`src/rtl/engine_read_arbiter.sv`:
```
// Round-robin read-address arbiter for four engine clients
// with a one-entry R buffer that routes beats back by ID.
module engine_read_arbiter #(
  parameter int NUM_ENGINES         = 4,
  parameter int C0_C_S_AXI_ID_WIDTH = 12,
  parameter int MAX_OUTSTANDING     = 4
) (
  input  logic                                          clk,
  input  logic                                          rst,
  input  logic [NUM_ENGINES*(C0_C_S_AXI_ID_WIDTH-2)-1:0] eng_rd_id_in,
  input  logic [NUM_ENGINES*33-1:0]                     eng_rd_addr_in,
  input  logic [NUM_ENGINES*8-1:0]                      eng_rd_len_in,
  input  logic [NUM_ENGINES-1:0]                        eng_rd_info_valid_in,
  output logic [NUM_ENGINES-1:0]                        eng_rd_info_rdy_out,
  output logic [255:0]                                  eng_rd_data_out,
  output logic [NUM_ENGINES-1:0]                        eng_rd_data_valid_out,
  input  logic [NUM_ENGINES-1:0]                        eng_rd_data_rdy_in,
  output logic [C0_C_S_AXI_ID_WIDTH-1:0]                ar_id_out,
  output logic [32:0]                                   ar_addr_out,
  output logic [7:0]                                    ar_len_out,
  output logic                                          ar_valid_out,
  input  logic                                          ar_ready_in,
  input  logic [C0_C_S_AXI_ID_WIDTH-1:0]                r_id_in,
  input  logic [255:0]                                  r_data_in,
  input  logic                                          r_last_in,
  input  logic                                          r_valid_in,
  output logic                                          r_ready_out
);
  localparam int IW  = C0_C_S_AXI_ID_WIDTH;
  localparam int EIW = C0_C_S_AXI_ID_WIDTH - 2;

  typedef enum logic {IDLE, HOLD} state_e;

  state_e         state_q, state_d;
  logic [1:0]     last_q, last_d;
  logic [1:0]     gnt_q, gnt_d;
  logic [EIW-1:0] id_q, id_d;
  logic [32:0]    addr_q, addr_d;
  logic [7:0]     len_q, len_d;
  logic [2:0]     cnt_q [NUM_ENGINES];
  logic [2:0]     cnt_d [NUM_ENGINES];
  logic           buf_valid_q, buf_valid_d;
  logic [1:0]     buf_eng_q, buf_eng_d;
  logic [255:0]   buf_data_q, buf_data_d;
  logic           buf_last_q, buf_last_d;

  logic [NUM_ENGINES-1:0] elig, inc, dec;
  logic [1:0] sel, cand, r_eng;
  logic       found, grant, r_hs, pop;
  logic       unused_bits;

  assign r_eng = r_id_in[IW-1 -: 2];
  assign unused_bits = ^{r_id_in[EIW-1:0], buf_last_q};

  always_comb begin
    elig = '0;
    for (int i = 0; i < NUM_ENGINES; i++)
      elig[i] = eng_rd_info_valid_in[i]
             && (cnt_q[i] < 3'(MAX_OUTSTANDING));
  end

  // search starts one past the last winner
  always_comb begin
    sel   = '0;
    cand  = '0;
    found = 1'b0;
    for (int k = 1; k <= NUM_ENGINES; k++) begin
      cand = last_q + 2'(k);
      if (!found && elig[cand]) begin
        sel   = cand;
        found = 1'b1;
      end
    end
  end

  assign grant = rst && (state_q == IDLE) && found;

  always_comb begin
    state_d = state_q;
    last_d  = last_q;
    gnt_d   = gnt_q;
    id_d    = id_q;
    addr_d  = addr_q;
    len_d   = len_q;
    eng_rd_info_rdy_out = '0;
    ar_valid_out        = 1'b0;
    unique case (state_q)
      IDLE: begin
        if (grant) begin
          eng_rd_info_rdy_out[sel] = 1'b1;
          gnt_d   = sel;
          last_d  = sel;
          id_d    = eng_rd_id_in[sel*EIW +: EIW];
          addr_d  = eng_rd_addr_in[sel*33 +: 33];
          len_d   = eng_rd_len_in[sel*8 +: 8];
          state_d = HOLD;
        end
      end
      HOLD: begin
        ar_valid_out = 1'b1;
        if (ar_ready_in) state_d = IDLE;
      end
    endcase
  end

  assign ar_id_out   = {gnt_q, id_q};
  assign ar_addr_out = addr_q;
  assign ar_len_out  = len_q;

  assign r_ready_out = !buf_valid_q || eng_rd_data_rdy_in[buf_eng_q];
  assign r_hs = r_valid_in && r_ready_out;
  assign pop  = buf_valid_q && eng_rd_data_rdy_in[buf_eng_q];

  always_comb begin
    inc = '0;
    dec = '0;
    for (int i = 0; i < NUM_ENGINES; i++) begin
      inc[i]   = grant && (sel == 2'(i));
      dec[i]   = r_hs && r_last_in && (r_eng == 2'(i));
      cnt_d[i] = cnt_q[i];
      if (inc[i] && !dec[i])
        cnt_d[i] = cnt_q[i] + 3'd1;
      else if (dec[i] && !inc[i] && cnt_q[i] != 3'd0)
        cnt_d[i] = cnt_q[i] - 3'd1;
    end
  end

  always_comb begin
    buf_valid_d = buf_valid_q;
    buf_eng_d   = buf_eng_q;
    buf_data_d  = buf_data_q;
    buf_last_d  = buf_last_q;
    if (pop) buf_valid_d = 1'b0;
    if (r_hs) begin
      buf_valid_d = 1'b1;
      buf_eng_d   = r_eng;
      buf_data_d  = r_data_in;
      buf_last_d  = r_last_in;
    end
  end

  always_comb begin
    eng_rd_data_valid_out = '0;
    for (int i = 0; i < NUM_ENGINES; i++)
      eng_rd_data_valid_out[i] = buf_valid_q && (buf_eng_q == 2'(i));
  end

  assign eng_rd_data_out = buf_data_q;

  always_ff @(posedge clk or negedge rst) begin
    if (!rst) begin
      state_q     <= IDLE;
      last_q      <= 2'(NUM_ENGINES - 1);
      gnt_q       <= '0;
      id_q        <= '0;
      addr_q      <= '0;
      len_q       <= '0;
      buf_valid_q <= 1'b0;
      buf_eng_q   <= '0;
      buf_data_q  <= '0;
      buf_last_q  <= 1'b0;
      for (int i = 0; i < NUM_ENGINES; i++) cnt_q[i] <= '0;
    end else begin
      state_q     <= state_d;
      last_q      <= last_d;
      gnt_q       <= gnt_d;
      id_q        <= id_d;
      addr_q      <= addr_d;
      len_q       <= len_d;
      buf_valid_q <= buf_valid_d;
      buf_eng_q   <= buf_eng_d;
      buf_data_q  <= buf_data_d;
      buf_last_q  <= buf_last_d;
      for (int i = 0; i < NUM_ENGINES; i++) cnt_q[i] <= cnt_d[i];
    end
  end

endmodule

```
`config.mk`:
```
export PLATFORM = asap7
export DESIGN_NAME = engine_read_arbiter
export DESIGN_NICKNAME = d
export VERILOG_FILES = /design/src/rtl/engine_read_arbiter.sv
export SDC_FILE = /design/constraint.sdc
export NUM_CORES = 1
export LEC_CHECK = 0
export BUFFER_PORTS_ARGS = -buffer_cell BUFx2_ASAP7_75t_R
export CORE_AREA = 1 1 26.5 26.7
export CORNER = BC
export CTS_CLUSTER_DIAMETER = 5
export DETAILED_ROUTE_END_ITERATION = 6
export DIE_AREA = 0 0 27.5 27.7
export GPL_ROUTABILITY_DRIVEN = 0
export GPL_TIMING_DRIVEN = 0
export PLACE_DENSITY = 0.65
export SETUP_SLACK_MARGIN = 2.0
export SLEW_MARGIN = 20
export SYNTH_ARGS = -nofsm -noshare
export SYNTH_HDL_FRONTEND = slang
export SYNTH_SLANG_ARGS = --single-unit
```
`constraint.sdc`:
```
# times in ps, capacitances in fF
create_clock -name clk -period 520 [get_ports clk]
set_clock_uncertainty 20 [all_clocks]
set_input_delay 78 -clock clk [delete_from_list [all_inputs] [get_ports clk]]
set_output_delay 78 -clock clk [all_outputs]
set_load 3 [all_outputs]
```
; Word-level counts from Yosys, hierarchy flattened
; Index checks and enable logic that the tools add are counted.
[word_totals]
in_bits = 485
word_cells = 149
output_inout_bits = 319
regBits = 327
[classes]
addsub = 11
n_shift = 3
bitwise_logic = 1
eq_ne = 9
n_lt_le_gt_ge = 11
n_mux = 36
mul = 2
reduce_logical = 63
[op_table]
columns = op, n
row1 = 132-bit by 9-bit variable part select with 33-bit output, 1
row2 = 40-bit by 7-bit variable part select with 10-bit output, 1
row3 = 1-bit logical AND, 37
row4 = 32-bit by 6-bit variable part select with 8-bit output, 1
row5 = 3-bit two-way mux, 8
row6 = 2-bit by 3-bit less-than comparator with 1-bit output (second input constant), 6
row7 = 1-bit two-way mux, 15
row8 = 3-bit by 1-bit adder with 3-bit output (second input constant), 4
row9 = 2-bit == test (second input constant), 6
row10 = 1-bit zero test, 12
row11 = 3-bit less-than comparator (second input constant), 4
row12 = 3-bit nonzero test, 4
row13 = 3-bit by 1-bit subtractor with 3-bit output (second input constant), 4
row14 = 1-bit binary-select mux with 2-bit select, 5
row15 = 2-bit nonzero test, 5
row16 = 2-bit by 6-bit multiplier with 8-bit output (second input constant), 1
row17 = 2-bit two-way mux, 4
row18 = 4-bit two-way mux, 2
row19 = 2-bit by 1-bit == test with 1-bit output (second input constant), 3
row20 = 2-bit zero test, 3
row21 = 2-bit by 3-bit multiplier with 5-bit output (second input constant), 1
row22 = 2-bit adder (second input constant), 2
row23 = 2-bit by 1-bit adder with 2-bit output (second input constant), 1
row24 = 1-bit demux with 2-bit select, 1
row25 = 5 further kinds, 5

; Longest topological paths before layout
; Gate-level depths: netlist of run 1.
[logic_depth]
depth_word = 21
depth_mapped = 10
mapped_depth_nobuf = 7

; Least setup slack after synthesis of run 1
; Ideal clock, no wire load.
[synth_path]
path_type = input-to-output
from = input port eng_rd_info_valid_in[1]
to = output port eng_rd_info_rdy_out[1]
path_stages = 6
path_buffers = 2
t_arrival_ps = 205.8
path_slack_ps = 216.2
t_required_ps = 422.0
path_cell_list = AOI22x1 OA222x2 OR2x2 BUFx2 BUFx2 NOR2x1
[synth_between]
elab_chain_cells = 19
elab_cells_between_ends = 31
classes_between = order compare: 2 / mux: 20 / reduce/logical: 9
[synth_lines]
columns = element, line_no
row1 = "start, declared", 13  ; input logic [NUM_ENGINES-1:0] eng_rd_info_valid_in,
row2 = 1-bit logical AND (*), 59  ; && (cnt_q[i] < 3'(MAX_OUTSTANDING));
row3 = 1-bit binary-select mux with 2-bit select, 69  ; if (!found && elig[cand]) begin
row4 = 1-bit two-way mux (implied by the code), 69
row5 = 1-bit two-way mux, 69
row6 = 1-bit zero test, 69
row7 = 1-bit logical AND, 69
row8 = 1-bit two-way mux, 69
row9 = 1-bit zero test, 69
row10 = [3 not listed], --
row11 = 1-bit logical AND, 69
row12 = 2-bit two-way mux, 69
row13 = 2-bit by 3-bit less-than comparator with 1-bit output (implied by the code) or 2-bit by 1-bit greater-or-equal comparator with 1-bit output (tied branches), 90  ; eng_rd_info_rdy_out[sel] = 1'b1;
row14 = 1-bit logical AND (implied by the code), 90
row15 = 1-bit two-way mux (implied by the code), 90
row16 = 1-bit demux with 2-bit select, 90
row17 = 4-bit two-way mux (*), 89  ; if (grant) begin
row18 = 4-bit two-way mux (*), 87  ; unique case (state_q)
row19 = "end, declared", 14  ; output logic [NUM_ENGINES-1:0] eng_rd_info_rdy_out,
; Every way passes the cells marked *; elsewhere a longest branch is shown, timed or not. The select of a mux whose other input is x is not followed.

; Final worst setup path of run 1
[layout_path]
from = register cnt_q[2] in the netlist's numbering
to = output port eng_rd_info_rdy_out[1]
[layout_between]
elab_chain_cells = 20
elab_cells_between_ends = 32
classes_between = order compare: 3 / mux: 20 / reduce/logical: 9
[layout_lines]
columns = element, line_no
row1 = "start, declared", 40  ; logic [2:0] cnt_q [NUM_ENGINES];
row2 = 3-bit less-than comparator (*), 59
row3 = 1-bit logical AND (*), 59
row4 = 1-bit binary-select mux with 2-bit select, 69
row5 = 1-bit two-way mux (implied by the code), 69
row6 = 1-bit two-way mux, 69
row7 = 1-bit zero test, 69
row8 = 1-bit logical AND, 69
row9 = 1-bit two-way mux, 69
row10 = [4 not listed], --
row11 = 1-bit logical AND, 69
row12 = 2-bit two-way mux, 69
row13 = 2-bit by 3-bit less-than comparator with 1-bit output (implied by the code) or 2-bit by 1-bit greater-or-equal comparator with 1-bit output (tied branches), 90
row14 = 1-bit logical AND (implied by the code), 90
row15 = 1-bit two-way mux (implied by the code), 90
row16 = 1-bit demux with 2-bit select, 90
row17 = 4-bit two-way mux (*), 89
row18 = 4-bit two-way mux (*), 87
; Marks and branches as above.

==> run metrics, run 1 <==
Mapped Cells=around 1700; H-tree levels=2; Tmin final=roughly 410 ps; post-DP HPWL=6267 um; Largest stage delay, worst path=58 ps; number of vias per cell=about 6.2; dominant cell by count in the synthesized netlist=DFFASRHQNx1; drt wl/cell=2.344 um; r2r endpoint=ar_addr_out[1]$_DFFE_PN0P_; full die area=761.8 um^2; worst path buffer plus inverter count=4; max_slew headroom=0.1759; Critical Path Start=cnt_q[2]$_DFFE_PN0P_; sequential-to-total area share from yosys stat=0.5113; asr flop ratio synth=1.000; die width=approximately 28 um; ys flop type=DFFASRHQNx1; Yosys top cell area share=0.5113; port buffer count=around 800; Yosys top cell by area=DFFASRHQNx1; Max clock buf depth=3; CTS tree=built; Starting Density=0.3756; Setup CP Type=reg2out; CTS Buf Count=48; fin cells=~3400; CP cell instances=AND2x2 -> OA211x2 -> AOI21x1 -> BUFx3 -> BUFx3 -> BUFx3 -> NOR2x1 -> BUFx2; RSZ-0062 raised after global routing=false; post-synthesis simple-gate area fraction=0.1867; Routed M2 length=2668 um; multi-input gate area in the final layout=90.19 um^2; Critical Path Start Type=flop; layout cell share with drive strength beyond 1=0.5354; Seq cells post-synth=327; storage element area=124.0 um^2; r2r setup slk=236 ps; post-CTS sizing=0; xor-xnor portion of the synthesized cell area=0.002646; Worst Path Arrival=308 ps; power per standard cell area=approximately 19000 nW/um^2; I/O pin total=804; die height=between 20 and 30 um; Final Hold Vio Count=0; total number of vias=21223; Synth top cells by count=DFFASRHQNx1, INVx1, NOR2x1; pre-CTS setup slack=150.5 ps; First DRT Iteration DRCs=384; clock sinks=327; final worst slack=113.6 ps; total gr overflow=0; Filler cells=3366; fmax=approximately 2.5 GHz; core area=about 650 um^2; vias in the first global route=20690; most frequent CP cell=BUFx3; final antenna-violating net count=0; CP endpoint=eng_rd_info_rdy_out[1]; smallest hold slack=5.887 ps; slowest CP cell=DFFASRHQNx1; Tot GR Track Use=0.1221; Root Driver=BUFx8; area fraction in compound gates after synthesis=0.1826; Crit Path Max Fanout=10; type of the worst min-delay path=in2reg; DRC=0; Synth Cell Area=242.4 um^2; warnings from Yosys=1; fin util=0.5620; Worst-Skew Late Latency=74 ps; largest net degree at the start of global routing=between 90 and 100; Worst Tran Pin Value=~260 ps; adder-cell share of the synthesized area=0; Worst path depth=8; Area contributors post-synth=DFFASRHQNx1, NOR2x1, AO21x2, INVx1, AND2x2; Total Nets Final=3610; DR WL M3=3518 um; worst reg2reg startpoint=cnt_q[2]$_DFFE_PN0P_; First-pass DRT Iterations=4; Crit. End Element=output pin; final period utilization=0.7816; largest family of logic cells by synthesized area=simple AND/OR/NAND/NOR gates; critical path's top delay family=buffers and inverters; post-synth cell types=36; final wirelength=7964 um; Leak=181.5 nW; Routed M4 length=1271 um; standard-cell rows=94; diodes inserted=0; Final Max Slew Viols=0; P&R area growth vs syn=49.65%; status=completed; syn_area_per_cell=0.1435 um^2; placed insts=3048; Clock Pin Slew Worst Setup and Hold Paths=8 ps; total of max-cap violations=0; WP data required=422 ps; peak supply drop=5.276 mV; Worst R2R Path Depth=8; # setup viols final=0; first-pass GRT wire length=11790 um
## sequential cells by signal, summed over array words and instances, names as in the netlist
| register | flops |
|---|---|
| ar_len_out | 8 |
| ar_addr_out | 33 |
| id_q | 10 |
| buf_valid_q | 1 |
| last_q | 2 |
| gnt_q | 2 |
| cnt_q | 12 |
| eng_rd_data_out | 256 |
| state_q | 1 |
| buf_eng_q | 2 |
## stage by stage
stage               power, W  TNS (ps)  cell area, um^2
detailed placement  0.005345         0            322.5
CTS                 0.006870         0            362.2
global route        0.007058         0            362.8
finish              0.006854         0            362.8
global placement    0.005341    -17750            321.4
floorplan           0.004372         0            256.7
## cell type report
class,instances,share of cell area
Sequential cell,327,0.3417
Multi-Input combinational cell,932,0.2486
Timing Repair Buffer,1059,0.2158
Clock buffer,62,0.04658
Inverter,327,0.03954
Tie cell,327,0.03942
Buffer,103,0.03830
Tap cell,236,0.01897
Clock inverter,25,0.01113
## worst min-delay path by stage
stage | start | end | slack [ps] | depth (start not counted)
final | r_valid_in | buf_valid_q$_DFFE_PN0P_ | 6 | 2
after global routing | r_valid_in | buf_valid_q$_DFFE_PN0P_ | 1 | 2
after CTS | r_data_in[50] | eng_rd_data_out[50]$_DFFE_PN0P_ | 0.1 | 2
after detailed placement | gnt_q[1]$_DFFE_PN0P_ | gnt_q[1]$_DFFE_PN0P_ | 19 | 1
after global placement | gnt_q[0]$_DFFE_PN0P_ | gnt_q[0]$_DFFE_PN0P_ | 18 | 1
after floorplan | gnt_q[0]$_DFFE_PN0P_ | gnt_q[0]$_DFFE_PN0P_ | 17 | 1
## layer usage
metal  vias to the layer above  track usage
M1                        7845            -
M2                       11093       0.2619
M3                        1833       0.2308
M4                         450      0.07106
M5                           2      0.04109
M6                           0            0
M7                           -            0
## worst register-to-register path, stage delays in order (launching register included)
cell         delay [ps]
DFFASRHQNx1          58
AND2x2               30
OA211x2              25
AOI21x1              12
BUFx3                21
BUFx3                27
BUFx3                30
AO21x1               19
OA222x2              26
## kinds of logic after synthesis
| logic type | count (synthesis) |
|---|---|
| flip-flops | 327 |
| other | 1 |
| XOR/XNOR | 4 |
| buffers and inverters | 430 |
| AO/OA/AOI/OAI | 415 |
| AND/OR/NAND/NOR | 513 |
## power by group
group	internal, W	switching (W)	total (W)
Clock	0.000950	0.000522	0.00147
Combinational	0.00164	0.00171	0.00335
Sequential	0.00168	0.000353	0.00203
## placed cells by master, fill, tap and decap left out, types with 4 or more instances in the layout
cell	n
BUFx4f	6
OA21x2	10
INVx3	7
AO32x1	4
AOI211x1	4
TIEHIx1	327
AND2x2	157
OA222x2	27
OA211x2	32
NOR2x1	264
AND3x1	7
BUFx2	1088
BUFx6f	16
BUFx12	5
AOI21x1	5
XNOR2x2	4
BUFx16f	47
INVx1	325
OAI21x1	9
OR3x1	59
BUFx12f	24
INVx5	7
DFFASRHQNx1	327
BUFx3	28
INVx4	4
AO21x1	115
AO21x2	201
NAND2x1	11
BUFx8	10
OR2x2	5
## what timing repair did
action	in CTS	in global routing
hold endpoints to repair	295	4
setup endpoints to repair	0	0
hold buffers	258	4
setup buffers	0	0
(Power assumes the default switching activity.)
==> run 2, diff against run 1 <==
Settings changed: PLACE_DENSITY 0.65 to 0.68.
Clock period 520 ps to 360 ps, I/O delays scaled along.
==> run metrics, run 2 (same netlist as run 1, synthesis figures left out) <==
first-pass GRT wire length=12720 um; final wirelength=8864 um; Largest stage delay, worst path=48 ps; DRC=0; worst reg2reg startpoint=buf_eng_q[0]$_DFFE_PN0P_; min-delay src=r_data_in[220]; Max clock buf depth=3; die width=27.50 um; Worst-Skew Late Latency=78 ps; Tot GR Track Use=0.1320; Critical Path Start=last_q[1]$_DFFE_PN1P_; fin cells=between 4000 and 5000; Routed M2 length=2631 um; core area=645.5 um^2; CTS tree=built; largest net degree at the start of global routing=100; WP data required=286 ps; number of vias per cell=about 6; First DRT Iteration DRCs=597; die height=27.70 um; vias in the first global route=22973; Routed M4 length=between 1000 and 1500 um; Final Max Slew Viols=0; final setup TNS=0 ps; First-pass DRT Iterations=4; pre-CTS setup slack=-29.85 ps; Root Driver=BUFx8; placed insts=3048; H-tree levels=2; full die area=761.8 um^2; final worst slack=11.15 ps; peak supply drop=approximately 10 mV; type of the worst min-delay path=in2reg; Tmin final=348.9 ps; Crit Path Max Fanout=19; Leak=~210 nW; grt M2 use=0.2584; Crit. End Element=output pin; Final Hold Vio Count=0; Starting Density=0.3756; CTS Buf Count=55; # setup viols final=0; post-DP HPWL=between 6000 and 7000 um; total number of vias=24611; GR peak layer=M3; Total Nets Final=4272; commonest non-fill, non-tap cells in the layout=BUFx2, DFFASRHQNx1, TIEHIx1; status=completed; P&R area growth vs syn=70.09%; drt wl/cell=2.181 um; Setup CP Type=reg2out; DR WL M3=4252 um; Worst Path Arrival=between 200 and 300 ps; layout cell share with drive strength beyond 1=0.6168; Clock Pin Slew Worst Setup and Hold Paths=~9.0 ps; total gr overflow=0; Critical Path Start Type=flop; diodes inserted=0; CP cell instances=BUFx3 -> AO31x2 -> OA222x2 -> OR2x2 -> BUFx6f -> NOR2x1 -> BUFx2; total of max-cap violations=0; port buffer count=between 700 and 800; RSZ-0062 raised after global routing=true; max_slew headroom=0.1263; M4 GRT Util=0.08081; clock sinks=about 330; critical path's top delay family=buffers and inverters; final period utilization=0.9690; most common cell after layout, fill and taps aside=BUFx2; worst path buffer plus inverter count=3; fmax=~2.9 GHz; slowest CP cell=DFFASRHQNx1; grt M3 use=0.2657; I/O pin total=804; Worst Tran Pin Value=279.6 ps; power per standard cell area=26900 nW/um^2; final antenna-violating net count=0; standard-cell rows=between 90 and 100; smallest hold slack=2.927 ps; max FFs per register=256
## run 2: changes by cell type in the layout (fill, tap and decap cells not counted), moves of 3 or more
cell / previous run / this run
BUFx2: 1088 / 1736
BUFx3: 28 / 35
BUFx16f: 47 / 53
BUFx8: 10 / 16
CKINVDCx6p67: 3 / 0
## run 2: worst register-to-register path, stage delays in order (launching register included)
cell and delay, ps:
DFFASRHQNx1 41, BUFx6f 18, INVx2 13, AOI211x1 24, AO21x2 33, INVx3 9, AND2x4 18, BUFx12f 17
BUFx12f 22, BUFx12f 24, AO21x2 20, BUFx2 12
## run 2: worst paths after layout
check / end / slack (ps) / cells after the start
worst max-delay path: eng_rd_info_rdy_out[1] / 11 / 7
worst min-delay path: eng_rd_data_out[220]$_DFFE_PN0P_ / 3 / 5
worst max register to register: eng_rd_data_out[12]$_DFFE_PN0P_ / 68 / 11
worst min register to register: gnt_q[0]$_DFFE_PN0P_ / 20 / 1
max in group asynchronous: eng_rd_data_out[76]$_DFFE_PN0P_ / 125 / 4
min in group asynchronous: eng_rd_data_out[5]$_DFFE_PN0P_ / 6 / 4
## run 2: final cells by class
type                            count  area (um^2)
Fill cell                        2798        233.1
Multi-Input combinational cell    932        90.31
Clock buffer                       78        20.63
Timing Repair Buffer             1716        126.2
Inverter                          327        14.35
Sequential cell                   327        124.0
Tap cell                          236        6.882
Clock inverter                     20        1.895
Buffer                            101        13.88
Tie cell                          327        14.30
## run 2: layer usage
metal  up-vias  share of wire
M1        9173              -
M2       12709           0.30
M3        2240           0.48
M4         487           0.17
M5           2          0.055
M6           0              0
M7           -              0
## run 2: per-stage QoR
step,total power (W),cell area (um^2),util
detailed placement,0.007704,322.5,0.4995
finish,0.01109,412.4,0.6388
floorplan,0.006315,256.7,-
global route,0.01140,412.4,0.6388
CTS,0.01073,392.0,0.6072
global placement,0.007694,321.4,0.4979
## run 2: repair_timing
action,4_1_cts,5_1_grt
resized for setup,4,5
hold endpoints to repair,348,77
setup endpoints to repair,4,3
gates cloned,1,0
setup buffers,8,0
hold buffers,633,278
## run 2: power breakdown
part	leakage (nW)	switching (W)	internal (W)
sequential	38.0	0.000521	0.00242
combinational	153	0.00272	0.00303
clock	21.8	0.000756	0.00164
total	213	0.00400	0.00710
==> run 3, diff against run 2 <==
==> constraint.sdc (replaced) <==
# times in ps, capacitances in fF
create_clock -name clk -period 360 [get_ports clk]
set_clock_uncertainty 20 [all_clocks]
set_input_delay 72 -clock clk [delete_from_list [all_inputs] [get_ports clk]]
set_output_delay 72 -clock clk [all_outputs]
set_load 3 [all_outputs]
==> run metrics, run 3 (same netlist as run 1, synthesis figures left out) <==
Critical Path Start=last_q[1]$_DFFE_PN1P_; drt wl/cell=2.259 um; peak supply drop=9.019 mV; fin cells=3686; Crit Path Max Fanout=6; sequential power share=0.284; # setup viols final=0; Final Max Slew Viols=0; total of max-cap violations=0; first-pass GRT wire length=12380 um; Pint=0.006550 W; I/O pin total=approximately 800; layout cell share with drive strength beyond 1=0.5754; Worst Path Arrival=roughly 260 ps; port buffer count=793; Worst Tran Pin Value=218.5 ps; CP endpoint=eng_rd_info_rdy_out[1]; Worst path depth=7; final setup TNS=0 ps; Clock Pin Slew Worst Setup and Hold Paths=8 ps; area post-placement=between 300 and 400 um^2; core area=645.5 um^2; WHS Path Cells=3; diodes inserted=0; status=completed; Root Driver=BUFx8; CTS tree=built; standard-cell rows=94; max FFs per register=256; Design Area, Final=386.1 um^2; Crit. End Element=output pin; Critical Path Start Type=flop; post-DP HPWL=6271 um; number of vias per cell=between 6 and 7; Leak=200.0 nW; Starting Density=0.3756; H-tree levels=2; CP cell instances=BUFx3 -> AO31x2 -> OA222x2 -> OR2x6 -> BUFx12f -> NOR2x1 -> BUFx3; Tmin final=350.9 ps; full die area=between 700 and 800 um^2; die height=between 20 and 30 um; final period utilization=0.9748; Worst R2R Path Depth=11; most frequent CP cell=BUFx3; commonest non-fill, non-tap cells in the layout=BUFx2, DFFASRHQNx1, TIEHIx1; DRC=0; Setup CP Type=reg2out; r2r setup slk=59 ps; Worst-Skew Late Latency=79 ps; First DRT Iteration DRCs=416; r2r endpoint=ar_addr_out[5]$_DFFE_PN0P_; Total Nets Final=approximately 4000; critical path's top delay family=buffers and inverters; CTS Buf Count=between 50 and 60; total number of vias=approximately 23000; power per standard cell area=26770 nW/um^2; largest net degree at the start of global routing=100; clock sinks=327; Tot GR Track Use=0.1282; placed insts=a little over 3000; Clk pwr share=0.232; fmax=2.850 GHz; Filler cells=roughly 3000; vias in the first global route=around 22000; most common cell after layout, fill and taps aside=BUFx2; Final Hold Vio Count=0; die width=27.50 um; P&R area growth vs syn=59.26%; slowest CP cell=DFFASRHQNx1; final antenna-violating net count=0; Max clock buf depth=3; total gr overflow=0; type of the worst min-delay path=in2reg; First-pass DRT Iterations=4; Sw Share=0.3663; worst reg2reg startpoint=cnt_q[8]$_DFFE_PN0P_; worst path buffer plus inverter count=3; Largest stage delay, worst path=48 ps; max_slew headroom=0.3171; WP data required=268 ps; part of the power in combinational logic=0.484; RSZ-0062 raised after global routing=true; net switching power=0.003786 W; final wirelength=8328 um
==> run 3: cell count changes in the layout (fill, tap and decap cells not counted), sizes merged <==
cell,previous run,this run
BUF,1895,1517
==> run 3: stage by stage <==
stage | hold WS (ps) | power, W | util | worst slack, ps
final | 4.241 | 0.01034 | 0.5981 | 9.070
after global routing | 0.02542 | 0.01063 | 0.5981 | 0.3401
after CTS | 0.03175 | 0.01030 | 0.5937 | 1.587
after detailed placement | 18.84 | 0.007704 | 0.4995 | -65.85
after global placement | 18.34 | 0.007694 | 0.4979 | -480.7
after floorplan | 17.03 | 0.006315 | - | 68.23
==> run 3: worst min-delay path by stage <==
stage	from	endpoint	slack (ps)
2_1_floorplan	gnt_q[0]$_DFFE_PN0P_	gnt_q[0]$_DFFE_PN0P_	17
3_3_place_gp	gnt_q[0]$_DFFE_PN0P_	gnt_q[0]$_DFFE_PN0P_	18
3_5_place_dp	gnt_q[0]$_DFFE_PN0P_	gnt_q[0]$_DFFE_PN0P_	19
4_1_cts	r_data_in[53]	eng_rd_data_out[53]$_DFFE_PN0P_	0.03
5_1_grt	r_data_in[25]	eng_rd_data_out[25]$_DFFE_PN0P_	0.03
6_report	r_data_in[38]	eng_rd_data_out[38]$_DFFE_PN0P_	4
==> run 3: worst register-to-register path: cells and delay by family, from the launching register on <==
family / cells / stage delay (ps)
AO/OA/AOI/OAI: 4 / 81
buffers and inverters: 5 / 99
flip-flops: 1 / 41
AND/OR/NAND/NOR: 2 / 41
==> run 3: routing by layer <==
metal  wire length (um)  share of wire  GRT usage  vias up
M7                    0              0          0        -
M5                  500          0.060    0.04272        4
M4                 1391           0.17    0.07397      480
M1                    -              -          -     8417
M6                    7        0.00084   0.001051        0
M3                 3866           0.46     0.2564     2047
M2                 2562           0.31     0.2578    11839
==> run 3: layout make-up <==
cell class / count / area [um^2] / area share
multi-input combinational: 932 / 90.51 / 0.2344
buffer: 100 / 14.06 / 0.03640
inverter: 327 / 14.35 / 0.03716
tap: 236 / 6.882 / 0.01782
clock buffer: 78 / 20.63 / 0.05343
timing repair buffer: 1339 / 99.51 / 0.2577
tie: 327 / 14.30 / 0.03705
clock inverter: 20 / 1.895 / 0.004909
sequential: 327 / 124.0 / 0.3211
==> run 3: power groups by stage <==
| stage | Clock [W] | Sequential [W] | Combinational [W] |
|---|---|---|---|
| 2_1_floorplan | 0 | 0.00289 | 0.00343 |
| 3_3_place_gp | 0 | 0.00297 | 0.00473 |
| 3_5_place_dp | 0 | 0.00295 | 0.00475 |
| 4_1_cts | 0.00241 | 0.00293 | 0.00496 |
| 5_1_grt | 0.00247 | 0.00297 | 0.00518 |
| 6_report | 0.00240 | 0.00294 | 0.00500 |
==> run 3: repair_timing <==
item	in CTS	in global routing
pin swaps	3	4
cloned	2	1
setup buffers	13	16
hold buffers	497	13
endpoints found under the setup margin	4	4
gates resized for setup	18	6
hold endpoints to repair	328	13
